### config.mk
export PLATFORM = ihp-sg13g2
export DESIGN_NAME = residual_packer
export DESIGN_NICKNAME = d
export VERILOG_FILES = /design/src/rtl/residual_packer.sv
export SDC_FILE = /design/constraint.sdc
export NUM_CORES = 1
export LEC_CHECK = 0
export ABC_CLOCK_PERIOD_IN_PS = 1920
export BUFFER_PORTS_ARGS = -buffer_cell sg13g2_buf_4
export CAP_MARGIN = 20
export CORE_ASPECT_RATIO = 1.75
export CORE_MARGIN = 22
export CORE_UTILIZATION = 45
export DETAILED_ROUTE_END_ITERATION = 10
export GPL_ROUTABILITY_DRIVEN = 0
export PLACE_DENSITY = 0.7
export SETUP_SLACK_MARGIN = 0.4
export SYNTH_ARGS = -nofsm -noshare
export SYNTH_HDL_FRONTEND = slang
export SYNTH_SLANG_ARGS = --single-unit
### constraint.sdc
create_clock -name clk -period 1.92 [get_ports clk]
set_input_delay 0.096 -clock clk [delete_from_list [all_inputs] [get_ports clk]]
set_output_delay 0.096 -clock clk [all_outputs]
set_load 0.01 [all_outputs]
### src/rtl/residual_packer.sv
`default_nettype none
// ============================================================================
// Module   : residual_packer
// Purpose  : Emits a header word, then the low k bits of each residual,
//            packed LSB-first into OUT_W-bit valid/ready stream words.
// Revision : 1.0  initial release
// ============================================================================
module residual_packer #(
    parameter int N_PIX = 16,
    parameter int RES_W = 8,
    parameter int OUT_W = 32
) (
    input  logic                   clk,
    input  logic                   rst,
    input  logic                   in_valid,
    output logic                   in_ready,
    input  logic [7:0]             in_base,
    input  logic [3:0]             in_width,
    input  logic [N_PIX*RES_W-1:0] in_res,
    output logic                   out_valid,
    input  logic                   out_ready,
    output logic [OUT_W-1:0]       out_data,
    output logic                   out_last
);
    localparam int BUF_W = 2 * OUT_W;
    localparam int CNT_W = $clog2(BUF_W + 1);
    localparam int IDX_W = $clog2(N_PIX + 1);
    localparam logic [CNT_W-1:0] C_WORD_BITS = CNT_W'(OUT_W);
    localparam logic [IDX_W-1:0] C_END_IDX   = IDX_W'(N_PIX);
    localparam logic [3:0]       C_KC_MAX    = 4'(RES_W);

    typedef enum logic [1:0] {
        S_IDLE = 2'd0,
        S_HDR  = 2'd1,
        S_PACK = 2'd2
    } state_t;

    state_t                   r_state,  w_state;
    logic [7:0]               r_base,   w_base;
    logic [3:0]               r_kc,     w_kc;
    logic [N_PIX*RES_W-1:0]   r_res,    w_res;
    logic [BUF_W-1:0]         r_buf,    w_buf;
    logic [CNT_W-1:0]         r_cnt,    w_cnt;
    logic [IDX_W-1:0]         r_idx,    w_idx;

    logic                     r_in_ready,  w_in_ready;
    logic                     r_out_valid, w_out_valid;
    logic [OUT_W-1:0]         r_out_data,  w_out_data;
    logic                     r_out_last,  w_out_last;

    logic [IDX_W-1:0]         w_sel_idx;
    logic [RES_W-1:0]         w_res_sel;
    logic [RES_W-1:0]         w_mask;

    assign in_ready  = r_in_ready;
    assign out_valid = r_out_valid;
    assign out_data  = r_out_data;
    assign out_last  = r_out_last;

    // Index guarded so the part-select never leaves the residual vector.
    assign w_sel_idx = (r_idx < C_END_IDX) ? r_idx : '0;
    assign w_res_sel = r_res[int'(w_sel_idx)*RES_W +: RES_W];
    assign w_mask    = {RES_W{1'b1}} >> (RES_W - int'(r_kc));

    always_comb begin
        w_state = r_state;
        w_base  = r_base;
        w_kc    = r_kc;
        w_res   = r_res;
        w_buf   = r_buf;
        w_cnt   = r_cnt;
        w_idx   = r_idx;

        case (r_state)
            S_IDLE: begin
                if (in_valid && r_in_ready) begin
                    w_base  = in_base;
                    w_kc    = (in_width > C_KC_MAX) ? C_KC_MAX : in_width;
                    w_res   = in_res;
                    w_buf   = '0;
                    w_cnt   = '0;
                    w_idx   = '0;
                    w_state = S_HDR;
                end
            end
            S_HDR: begin
                if (out_ready) begin
                    w_state = (r_kc == 4'd0) ? S_IDLE : S_PACK;
                end
            end
            S_PACK: begin
                // Append only while a word is incomplete, so it never collides with a pop.
                if (r_cnt < C_WORD_BITS && r_idx < C_END_IDX) begin
                    w_buf = r_buf | (BUF_W'(w_res_sel & w_mask) << r_cnt);
                    w_cnt = r_cnt + CNT_W'(r_kc);
                    w_idx = r_idx + IDX_W'(1);
                end else if (r_out_valid && out_ready) begin
                    w_buf = r_buf >> OUT_W;
                    w_cnt = (r_cnt > C_WORD_BITS) ? (r_cnt - C_WORD_BITS) : '0;
                    if (r_out_last) begin
                        w_state = S_IDLE;
                    end
                end
            end
            default: begin
                w_state = S_IDLE;
            end
        endcase

        w_in_ready  = (w_state == S_IDLE);
        w_out_valid = 1'b0;
        w_out_data  = '0;
        w_out_last  = 1'b0;
        if (w_state == S_HDR) begin
            w_out_valid = 1'b1;
            w_out_data  = OUT_W'({w_kc, w_base});
            w_out_last  = (w_kc == 4'd0);
        end else if (w_state == S_PACK) begin
            w_out_valid = (w_cnt >= C_WORD_BITS) || (w_idx == C_END_IDX && w_cnt != '0);
            w_out_data  = w_buf[OUT_W-1:0];
            w_out_last  = w_out_valid && (w_idx == C_END_IDX) && (w_cnt <= C_WORD_BITS);
        end
    end

    always_ff @(posedge clk or negedge rst) begin
        if (!rst) begin
            r_state     <= S_IDLE;
            r_base      <= '0;
            r_kc        <= '0;
            r_res       <= '0;
            r_buf       <= '0;
            r_cnt       <= '0;
            r_idx       <= '0;
            r_in_ready  <= 1'b1;
            r_out_valid <= 1'b0;
            r_out_data  <= '0;
            r_out_last  <= 1'b0;
        end else begin
            r_state     <= w_state;
            r_base      <= w_base;
            r_kc        <= w_kc;
            r_res       <= w_res;
            r_buf       <= w_buf;
            r_cnt       <= w_cnt;
            r_idx       <= w_idx;
            r_in_ready  <= w_in_ready;
            r_out_valid <= w_out_valid;
            r_out_data  <= w_out_data;
            r_out_last  <= w_out_last;
        end
    end

endmodule
`default_nettype wire
==> impl_metrics.ini, run 1 <==
[run_status]
outcome = finished with violations
violations = setup timing

[route]
postRouteAntennaNets = 0
vias = 12610
routedWlPerCell_microns = 34.66
drt_iter0_markers = 1059
vias_per_cell = 6.715
postRouteWirelength_microns = 65080
dr.pass1.iters = 5
drc = 0

[hold_path]
hold-path-endpoint = r_base[3]$_DFF_PN0_
min_from = in_base[3]
hold_class = in -> reg
hold_depth = 2

[grt]
grt_pass1_wl_microns = 92120
grt_max_degree = 9
antenna_found_initial = 0
grt-ovfl-total = 0
grt_use_total_pct = 10.79
grt_pass1_vias = 11900

[critical_path]
slowest_delay_ns = 0.22
slowest_stage = a221oi_1
startpoint_type = flop
critPathMaxFanout = 8
critPathKind = reg -> reg
worst_setup_path_end_kind = flop
worst-path-buf-inv = 4
arrival_ns = 2.15
worst_path_most_repeated_cell = a221oi_1
worstPathCellList = buf_4 -> mux2_1 -> a221oi_1 -> buf_2 -> a221oi_1 -> a21oi_2 -> buf_1 -> nor3_2 -> buf_2 -> mux4_1 -> mux2_2 -> a221oi_1 -> nor3_1
rrSetupSlack_ns = -0.1
r2r-start = r_idx[2]$_DFF_PN0_
required_ns = 2.05
critPathTopFamily = multiplexers
r2r-end = out_data[18]$_DFF_PN0_
reg2regPathDepth = 13

[synth]
yosys_warnings = 1
synth_cells = 1279
syn_nets = 1423
syn_area_per_cell_sq_um = 18.83
synth_cell_type_count = 44
mappedNetlistArea_sq_mm = 0.02408
synth-main-ff-cell = dfrbpq_1
ys_ff_latch = 253
yosysSeqAreaShare_pct = 51.47

[die]
taps = 0
rows = 80
core_sq_mm = 0.05284
fp.dieH_microns = 350.0
start_util_pct = 45.58
ios = 179
fp.dieW_microns = 218.9
die_area_sq_mm = 0.07661

[cells_and_area]
syn_to_final_growth_pct = 37.72
num_antenna_cells = 0
drive_above_1_share_pct = 23.70
finalNetCount = 2023
fin_cells = 1878
fillers = 2434

[sta]
setup_ws_ns = -0.09866
rsz0062_at_grt = yes
final.min_clock_period_ns = 2.019
finClkSkew_ns = 0.008166
max_freq_ghz = 0.4954
relSlewSlack_pct = 83.32
tightest_slew_ns = 0.4183
timing.final.crit_share_pct = 105.1
hold_viol_final = 0
finalSetupViolCount = 39
drv_fanout = 0
drv_slew = 0

[clock_tree]
clock_latency_ns = 0.26
clockBufferDepth = 3
clockRootBuffer = buf_16
ctsHtreeMaxLevel = 3
cts_buffers = 41
clk_pin_slew_ns = 0.02
cts_tree = built
numClockSinks = 253

[power]
power_density_mw_per_mm2 = 727.4
ir_drop_mv = 30.45
switching_share_pct = 28.08
sequentialPowerShare_pct = 43.0
finalPower_w = 0.02412
internal_power_w = 0.01735
power_frac_comb_pct = 37.4
switching_power_w = 0.006774
cellLeakagePower_nw = 1552
clkPwrFrac_pct = 19.6

[placed_design]
dp.cells = 1648
hpwl_microns = 47880
numPortBuffers = 178

[flow_run]
maxCapViolations = 0
## routing by layer
metal / GRT usage (%) / wire, microns / up-vias
Metal5: 0 / 28 / -
Metal3: 12.66 / 21770 / 733
Metal1: - / - / 5957
Metal2: 31.11 / 35890 / 5917
Metal4: 1.758 / 7390 / 4
## cells in the mapped netlist, types with 14 or more instances
master | instances | area share, %
buf_2 | 14 | 0.53
a21oi_1 | 67 | 2.5
buf_1 | 54 | 1.6
a22oi_1 | 29 | 1.3
o21ai_1 | 124 | 4.7
nand2b_1 | 48 | 1.8
nand3_1 | 27 | 1.0
a21o_1 | 41 | 2.2
buf_8 | 15 | 1.5
mux2_1 | 152 | 11
nor2_1 | 72 | 2.2
nor3_1 | 25 | 0.94
inv_1 | 37 | 0.84
dfrbpq_1 | 253 | 51
and2_1 | 72 | 2.7
a221oi_1 | 41 | 2.5
nand2_1 | 87 | 2.6
## power groups by stage
stage          clock [W]  sequential [W]  combinational (W)
6_report         0.00472          0.0104            0.00902
5_1_grt          0.00492          0.0105            0.00963
4_1_cts          0.00471          0.0103            0.00830
3_5_place_dp           0          0.0104            0.00753
3_3_place_gp           0          0.0104            0.00741
2_1_floorplan          0          0.0100            0.00526
## logic make-up after synthesis
group / count (synthesis) / synth area share [%]
DFF: 253 / 51.47
buffers and inverters: 143 / 6.239
muxes: 169 / 13.84
xor gates and xnor gates: 5 / 0.3014
AOI/OAI and AO/OA: 306 / 13.38
and+or+nand+nor: 403 / 14.78
## state kept, by name, indices dropped and copies added (netlist names)
| signal | count |
|---|---|
| out_last | 1 |
| r_idx | 5 |
| r_kc | 4 |
| in_ready | 1 |
| r_cnt | 7 |
| r_state | 2 |
| r_base | 8 |
| r_res | 128 |
| out_data | 32 |
| r_buf | 64 |
| out_valid | 1 |
## cells in the final DEF (no fill, tap or decap), drive strengths merged
cell,synthesis,final
mux2,156,156
o21ai,124,124
and2,72,72
inv,42,42
and3,3,3
nand2b,49,49
nand4,7,7
nand3,27,27
nand2,89,89
xor2,2,2
or4,4,4
a21o,41,41
buf,100,573
and4,4,4
a22oi,29,29
a221oi,41,41
dlygate4sd3,0,127
or3,4,4
xnor2,3,3
nor2,77,77
nor3,29,29
a21oi,71,71
mux4,13,13
nand3b,8,8
nor2b,13,13
or2,9,9
nor4,8,8
dfrbpq,253,253
## area by class of cell
class / instances / area, sq um / area share, %
Multi-Input combinational cell: 883 / 10530 / 31.76
Timing Repair Buffer: 658 / 8099 / 24.42
Clock buffer: 42 / 1883 / 5.679
Sequential cell: 253 / 12410 / 37.40
Inverter: 42 / 244.9 / 0.7386
## worst reg2reg max path, stage by stage (launching register included)
cell and delay, ns:
dfrbpq_2 0.19, buf_4 0.12, mux2_1 0.19, a221oi_1 0.13
buf_2 0.13, a221oi_1 0.09, a21oi_2 0.11, buf_1 0.10
nor3_2 0.04, buf_2 0.09, mux4_1 0.21, mux2_2 0.18
a221oi_1 0.22, nor3_1 0.09
## how the worst max path moves through the flow
stage,to,startpoint,cells after the start,slack [ns]
2_1_floorplan,out_data[9]$_DFF_PN0_,r_idx[2]$_DFF_PN0_,11,0.27
3_3_place_gp,out_data[20]$_DFF_PN0_,r_idx[2]$_DFF_PN0_,14,-0.16
3_5_place_dp,out_data[20]$_DFF_PN0_,r_idx[2]$_DFF_PN0_,15,-0.16
4_1_cts,out_data[9]$_DFF_PN0_,r_idx[2]$_DFF_PN0_,13,-0.05
5_1_grt,r_buf[20]$_DFF_PN0_,r_idx[2]$_DFF_PN0_,15,-0.19
6_report,out_data[18]$_DFF_PN0_,r_idx[2]$_DFF_PN0_,13,-0.1
## timing repair
action	in CTS	in global routing
pin swaps	63	53
resized for setup	86	74
setup buffers	41	20
endpoints found under the hold margin	118	9
setup endpoints to repair	132	147
hold buffers	118	9
## metrics by stage
stage | setup WS, ns | setup TNS, ns | hold WS [ns] | area, sq um | utilization, %
4_1_cts | -0.05127 | -0.4173 | 0.0001082 | 32440 | 61.40
5_1_grt | -0.1938 | -7.746 | 0.003753 | 33170 | 62.77
3_3_place_gp | -0.1624 | -1.964 | 0.2587 | 27850 | 52.71
2_1_floorplan | 0.2686 | 0 | 0.1916 | 24140 | -
3_5_place_dp | -0.1639 | -2.576 | 0.2630 | 27850 | 52.71
6_report | -0.09866 | -1.753 | 0.04596 | 33170 | 62.77
Power figures use the tool's default switching activity.
==> run 2, diff against run 1 <==
Settings changed: CTS_BUF_LIST set to sg13g2_buf_4 sg13g2_buf_8.
==> impl_metrics.ini, run 2 (same netlist as run 1, synthesis figures left out) <==
[run_status]
outcome = finished with violations
violations = setup timing

[cells_and_area]
drive_above_1_share_pct = 22.58
final_cell_mix = dfrbpq_1 (248), buf_1 (242), buf_4 (189), mux2_1 (149), dlygate4sd3_1 (133)
top_register = r_res
layout.cells.most_common = dfrbpq_1
fin_cells = 1887
fillers = 2547
largest_register_ffs = 128
num_antenna_cells = 0
syn_to_final_growth_pct = 33.90
fin_util_pct = 61.03
finalNetCount = 2032

[grt]
grt_use_total_pct = 10.70
grt_pass1_wl_microns = 91710
antenna_found_initial = 0
grt_pass1_vias = 11990
grt_max_degree = 9
grt-ovfl-total = 0

[placed_design]
place_worst_setup_slack_ns = -0.1639
hpwl_microns = 47880
numPortBuffers = 178
dp.cells = 1648

[sta]
drv_slew = 0
final.min_clock_period_ns = 2.010
hold_viol_final = 0
max_freq_ghz = 0.4976
fin_tns_setup_ns = -1.338
relSlewSlack_pct = 83.93
drv_fanout = 0
finalSetupViolCount = 28
setup_ws_ns = -0.08984
timing.final.crit_share_pct = 104.7
finClkSkew_ns = 0.01294
tightest_slew_ns = 0.4029
worst_hold_slack_ns = 0.04415
rsz0062_at_grt = yes

[die]
taps = 0
core_sq_mm = 0.05284
die_area_sq_mm = 0.07661
ios = 179
start_util_pct = 45.58
rows = 80
fp.dieW_microns = 218.9
fp.dieH_microns = 350.0

[route]
dr.pass1.iters = 5
drt_iter0_markers = 1128
postRouteAntennaNets = 0
routedWlPerCell_microns = 33.36
postRouteWirelength_microns = 62950
vias = 12550
vias_per_cell = 6.649
drc = 0

[power]
cellLeakagePower_nw = 1572
power_density_mw_per_mm2 = 686.6
ir_drop_mv = 31.72

[clock_tree]
clk_pin_slew_ns = 0.03
clockBufferDepth = 3
ctsHtreeMaxLevel = 3
cts_tree = built
numClockSinks = 253
clock_latency_ns = 0.29
clockRootBuffer = buf_8
cts_buffers = 41

[critical_path]
worst-path-buf-inv = 6
slowest_delay_ns = 0.20
required_ns = 2.08
critPathTopFamily = buffers and inverters
r2r-start = r_idx[2]$_DFF_PN0_
critPathKind = reg -> reg
critPathMaxFanout = 7
arrival_ns = 2.17
reg2regPathDepth = 15
r2r-end = out_data[20]$_DFF_PN0_
slowest_stage = a221oi_1
startpoint_type = flop
worst_setup_path_end_kind = flop
rrSetupSlack_ns = -0.09
worstPathCellList = buf_8 -> buf_4 -> nor2_1 -> buf_2 -> o21ai_1 -> nand3_1 -> a22oi_1 -> buf_1 -> or3_1 -> nand3_1 -> buf_1 -> and2_2 -> a221oi_1 -> buf_2 -> nor3_2

[hold_path]
hold_depth = 2
hold-path-endpoint = r_res[32]$_DFFE_PN0P_
min_from = in_res[32]
hold_class = in -> reg

[flow_run]
maxCapViolations = 0
[run 2: what timing repair did]
item,CTS,global route
pin swaps,64,49
hold buffers,133,0
resized for setup,84,47
setup buffers,46,18
setup endpoints to repair,141,152
hold endpoints to repair,133,0
[run 2: worst max path at each step]
stage	start	end	slack [ns]	cells after the start
final	r_idx[2]$_DFF_PN0_	out_data[20]$_DFF_PN0_	-0.09	15
after global routing	r_idx[2]$_DFF_PN0_	out_data[28]$_DFF_PN0_	-0.22	15
after CTS	r_idx[2]$_DFF_PN0_	out_data[9]$_DFF_PN0_	-0.06	13
after detailed placement	r_idx[2]$_DFF_PN0_	out_data[20]$_DFF_PN0_	-0.16	15
after global placement	r_idx[2]$_DFF_PN0_	out_data[20]$_DFF_PN0_	-0.16	14
after floorplan	r_idx[2]$_DFF_PN0_	out_data[9]$_DFF_PN0_	0.27	11
[run 2: cell type report]
cell class,count,area (sq um),area share [%]
timing repair buffer,667,8143,25.25
multi-input combinational,883,10470,32.45
inverter,42,244.9,0.7596
clock buffer,42,990.7,3.072
sequential,253,12400,38.46
[run 2: worst register-to-register path, stage delays in order (launching register included)]
cell and delay (ns):
dfrbpq_2 0.19, buf_8 0.10, buf_4 0.12, nor2_1 0.05, buf_2 0.10, o21ai_1 0.12, nand3_1 0.12, a22oi_1 0.14
buf_1 0.11, or3_1 0.09, nand3_1 0.13, buf_1 0.11, and2_2 0.10, a221oi_1 0.20, buf_2 0.15, nor3_2 0.04
[run 2: report_power, final]
group,total [W],internal [W],switching (W)
sequential,0.0103,0.00956,0.000758
clock,0.00291,0.00161,0.00130
combinational,0.00891,0.00457,0.00434
total,0.0221,0.0157,0.00639
[run 2: layer usage]
| metal | GRT usage, % | up-vias | wire (microns) |
|---|---|---|---|
| Metal1 | - | 5980 | - |
| Metal3 | 12.62 | 664 | 21450 |
| Metal2 | 30.82 | 5896 | 35340 |
| Metal5 | 0 | - | 8 |
| Metal4 | 1.689 | 6 | 6154 |
[run 2: per-stage QoR]
stage	cell area [sq um]	power (W)
after global placement	27850	0.01777
final	32250	0.02214
after detailed placement	27850	0.01790
after floorplan	24140	0.01526
after global routing	32250	0.02305
after CTS	31830	0.02158
==> run 3, diff against run 2 <==
Settings changed: ABC_CLOCK_PERIOD_IN_PS 1920 to 1700, PLACE_DENSITY 0.7 to 0.72, SLEW_MARGIN set to 20.
Clock period 1.92 ns to 1.7 ns, I/O delays scaled along.
==> impl_metrics.ini, run 3 (same netlist as run 1, synthesis figures left out) <==
[critical_path]
slowest_delay_ns = 0.23
r2r-end = r_buf[31]$_DFF_PN0_
arrival_ns = 2.24
critPathMaxFanout = 5
critPathKind = reg -> reg
critPathTopFamily = buffers and inverters
startpoint_type = flop
startpoint = r_idx[4]$_DFF_PN0_
worst_setup_path_end_kind = flop
slowest_stage = dfrbpq_2
required_ns = 1.86
worst-path-buf-inv = 6
worstPathCellList = nand2b_2 -> buf_4 -> mux2_1 -> a221oi_1 -> buf_2 -> nand3b_1 -> nand2_2 -> buf_1 -> mux4_1 -> mux2_2 -> buf_4 -> buf_8 -> nor2b_2 -> buf_1 -> nor3_1
reg2regPathDepth = 15
r2r-start = r_idx[4]$_DFF_PN0_
rrSetupSlack_ns = -0.38

[route]
vias = 13100
wl_metal4_microns = 8075
postRouteAntennaNets = 0
postRouteWirelength_microns = 67430
drc = 0
vias_per_cell = 6.631
wl_metal3_microns = 22200
wirelength_metal2_microns = 37080
dr.pass1.iters = 5
routedWlPerCell_microns = 34.12
drt_iter0_markers = 1207

[clock_tree]
clockBufferDepth = 3
cts_buffers = 41
cts_tree = built
clockRootBuffer = buf_8
clock_latency_ns = 0.28
ctsHtreeMaxLevel = 3
numClockSinks = 253
clk_pin_slew_ns = 0.03

[hold_path]
hold_class = in -> reg
min_from = in_width[3]
hold_depth = 3
hold-path-endpoint = r_kc[3]$_DFF_PN0_

[sta]
tightest_slew_ns = 0.3154
hold_viol_final = 0
drv_slew = 0
fin_tns_setup_ns = -18.11
relSlewSlack_pct = 87.42
max_freq_ghz = 0.4806
finalSetupViolCount = 71
worst_hold_slack_ns = 0.05950
final.min_clock_period_ns = 2.081
rsz0062_at_grt = yes
finClkSkew_ns = 0.01314
drv_fanout = 0
setup_ws_ns = -0.3807
timing.final.crit_share_pct = 122.4

[grt]
grt-ovfl-total = 0
grt_pass1_wl_microns = 96700
grt_pass1_vias = 12380
grt_max_degree = 9
grt_use_total_pct = 11.29
antenna_found_initial = 0

[placed_design]
dp.cells = 1722
hpwl_microns = 49040
numPortBuffers = 178

[power]
cellLeakagePower_nw = 1516
ir_drop_mv = 19.70
power_density_mw_per_mm2 = 780.8

[die]
fp.dieW_microns = 218.9
rows = 80
taps = 0
core_sq_mm = 0.05284
die_area_sq_mm = 0.07661
start_util_pct = 45.58
ios = 179
fp.dieH_microns = 350.0

[cells_and_area]
regArea_sq_mm = 0.01241
fillers = 2396
multi_input_area_sq_mm = 0.01054
syn_to_final_growth_pct = 40.92
layout.cells.most_common = buf_1
fin_cells = 1976
finalNetCount = 2121
largest_register_ffs = 128
final_cell_mix = buf_1 (276), dfrbpq_1 (245), buf_4 (191), mux2_1 (149), dlygate4sd3_1 (136)
top_register = r_res
num_antenna_cells = 0
drive_above_1_share_pct = 25.15

[run_status]
outcome = finished with violations
violations = setup timing

[flow_run]
maxCapViolations = 0
## run 3: changes by cell type in the layout (fill, tap and decap cells not counted), moves of 3 or more
| cell | previous run | this run |
|---|---|---|
| nand2_1 | 81 | 73 |
| dfrbpq_1 | 248 | 245 |
| nand2_2 | 8 | 16 |
| buf_2 | 78 | 92 |
| dlygate4sd3_1 | 133 | 136 |
| buf_8 | 59 | 81 |
| buf_1 | 242 | 276 |
| a21oi_2 | 17 | 23 |
| a21oi_1 | 54 | 48 |
| dfrbpq_2 | 5 | 8 |
| buf_16 | 8 | 22 |
## run 3: how the worst max path moves through the flow
stage	end	slack (ns)	cells after the start
detailed placement	out_data[15]$_DFF_PN0_	-0.38	11
global placement	out_data[28]$_DFF_PN0_	-0.34	13
CTS	r_buf[7]$_DFF_PN0_	-0.30	14
global route	r_buf[31]$_DFF_PN0_	-0.47	16
floorplan	out_data[9]$_DFF_PN0_	0.05	11
finish	r_buf[31]$_DFF_PN0_	-0.38	15
## run 3: cell type report
class	count	share of cell area, %
Multi-Input combinational cell	883	31.05
Timing Repair Buffer	756	28.73
Inverter	42	0.7378
Sequential cell	253	36.56
Clock buffer	42	2.919
## run 3: through the flow
| step | instance area (sq um) | setup WS, ns | total power [W] | util (%) |
|---|---|---|---|---|
| after global routing | 33940 | -0.4719 | 0.02753 | 64.23 |
| after floorplan | 24230 | 0.04865 | 0.01732 | - |
| after detailed placement | 28530 | -0.3780 | 0.02070 | 54.00 |
| after CTS | 32830 | -0.2993 | 0.02514 | 62.14 |
| final | 33940 | -0.3807 | 0.02650 | 64.23 |
| after global placement | 28530 | -0.3415 | 0.02048 | 54.00 |
## run 3: repair_timing
item | CTS | global route
pin swaps | 62 | 56
endpoints found under the setup margin | 225 | 237
hold endpoints to repair | 131 | 5
resized for setup | 144 | 85
setup buffers | 45 | 31
hold buffers | 131 | 5
## run 3: routing by layer
layer	up-vias	share of wire [%]	GRT usage, %
Metal2	6133	55	32.73
Metal3	799	33	12.92
Metal4	10	12	2.070
Metal5	-	0.11	0
Metal1	6160	-	-
## run 3: report_power, final
group / total (W) / switching, W / internal, W
sequential: 0.0117 / 0.000862 / 0.0108
clock: 0.00329 / 0.00147 / 0.00182
combinational: 0.0115 / 0.00537 / 0.00616
total: 0.0265 / 0.00771 / 0.0188
## run 3: worst reg2reg max path, delay by kind of cell, from the launching register on
kind,cells,stage delay [ns]
compound gates,1,0.14
buf+inv,6,0.58
flops,1,0.23
mux,3,0.55
simple gates,5,0.46
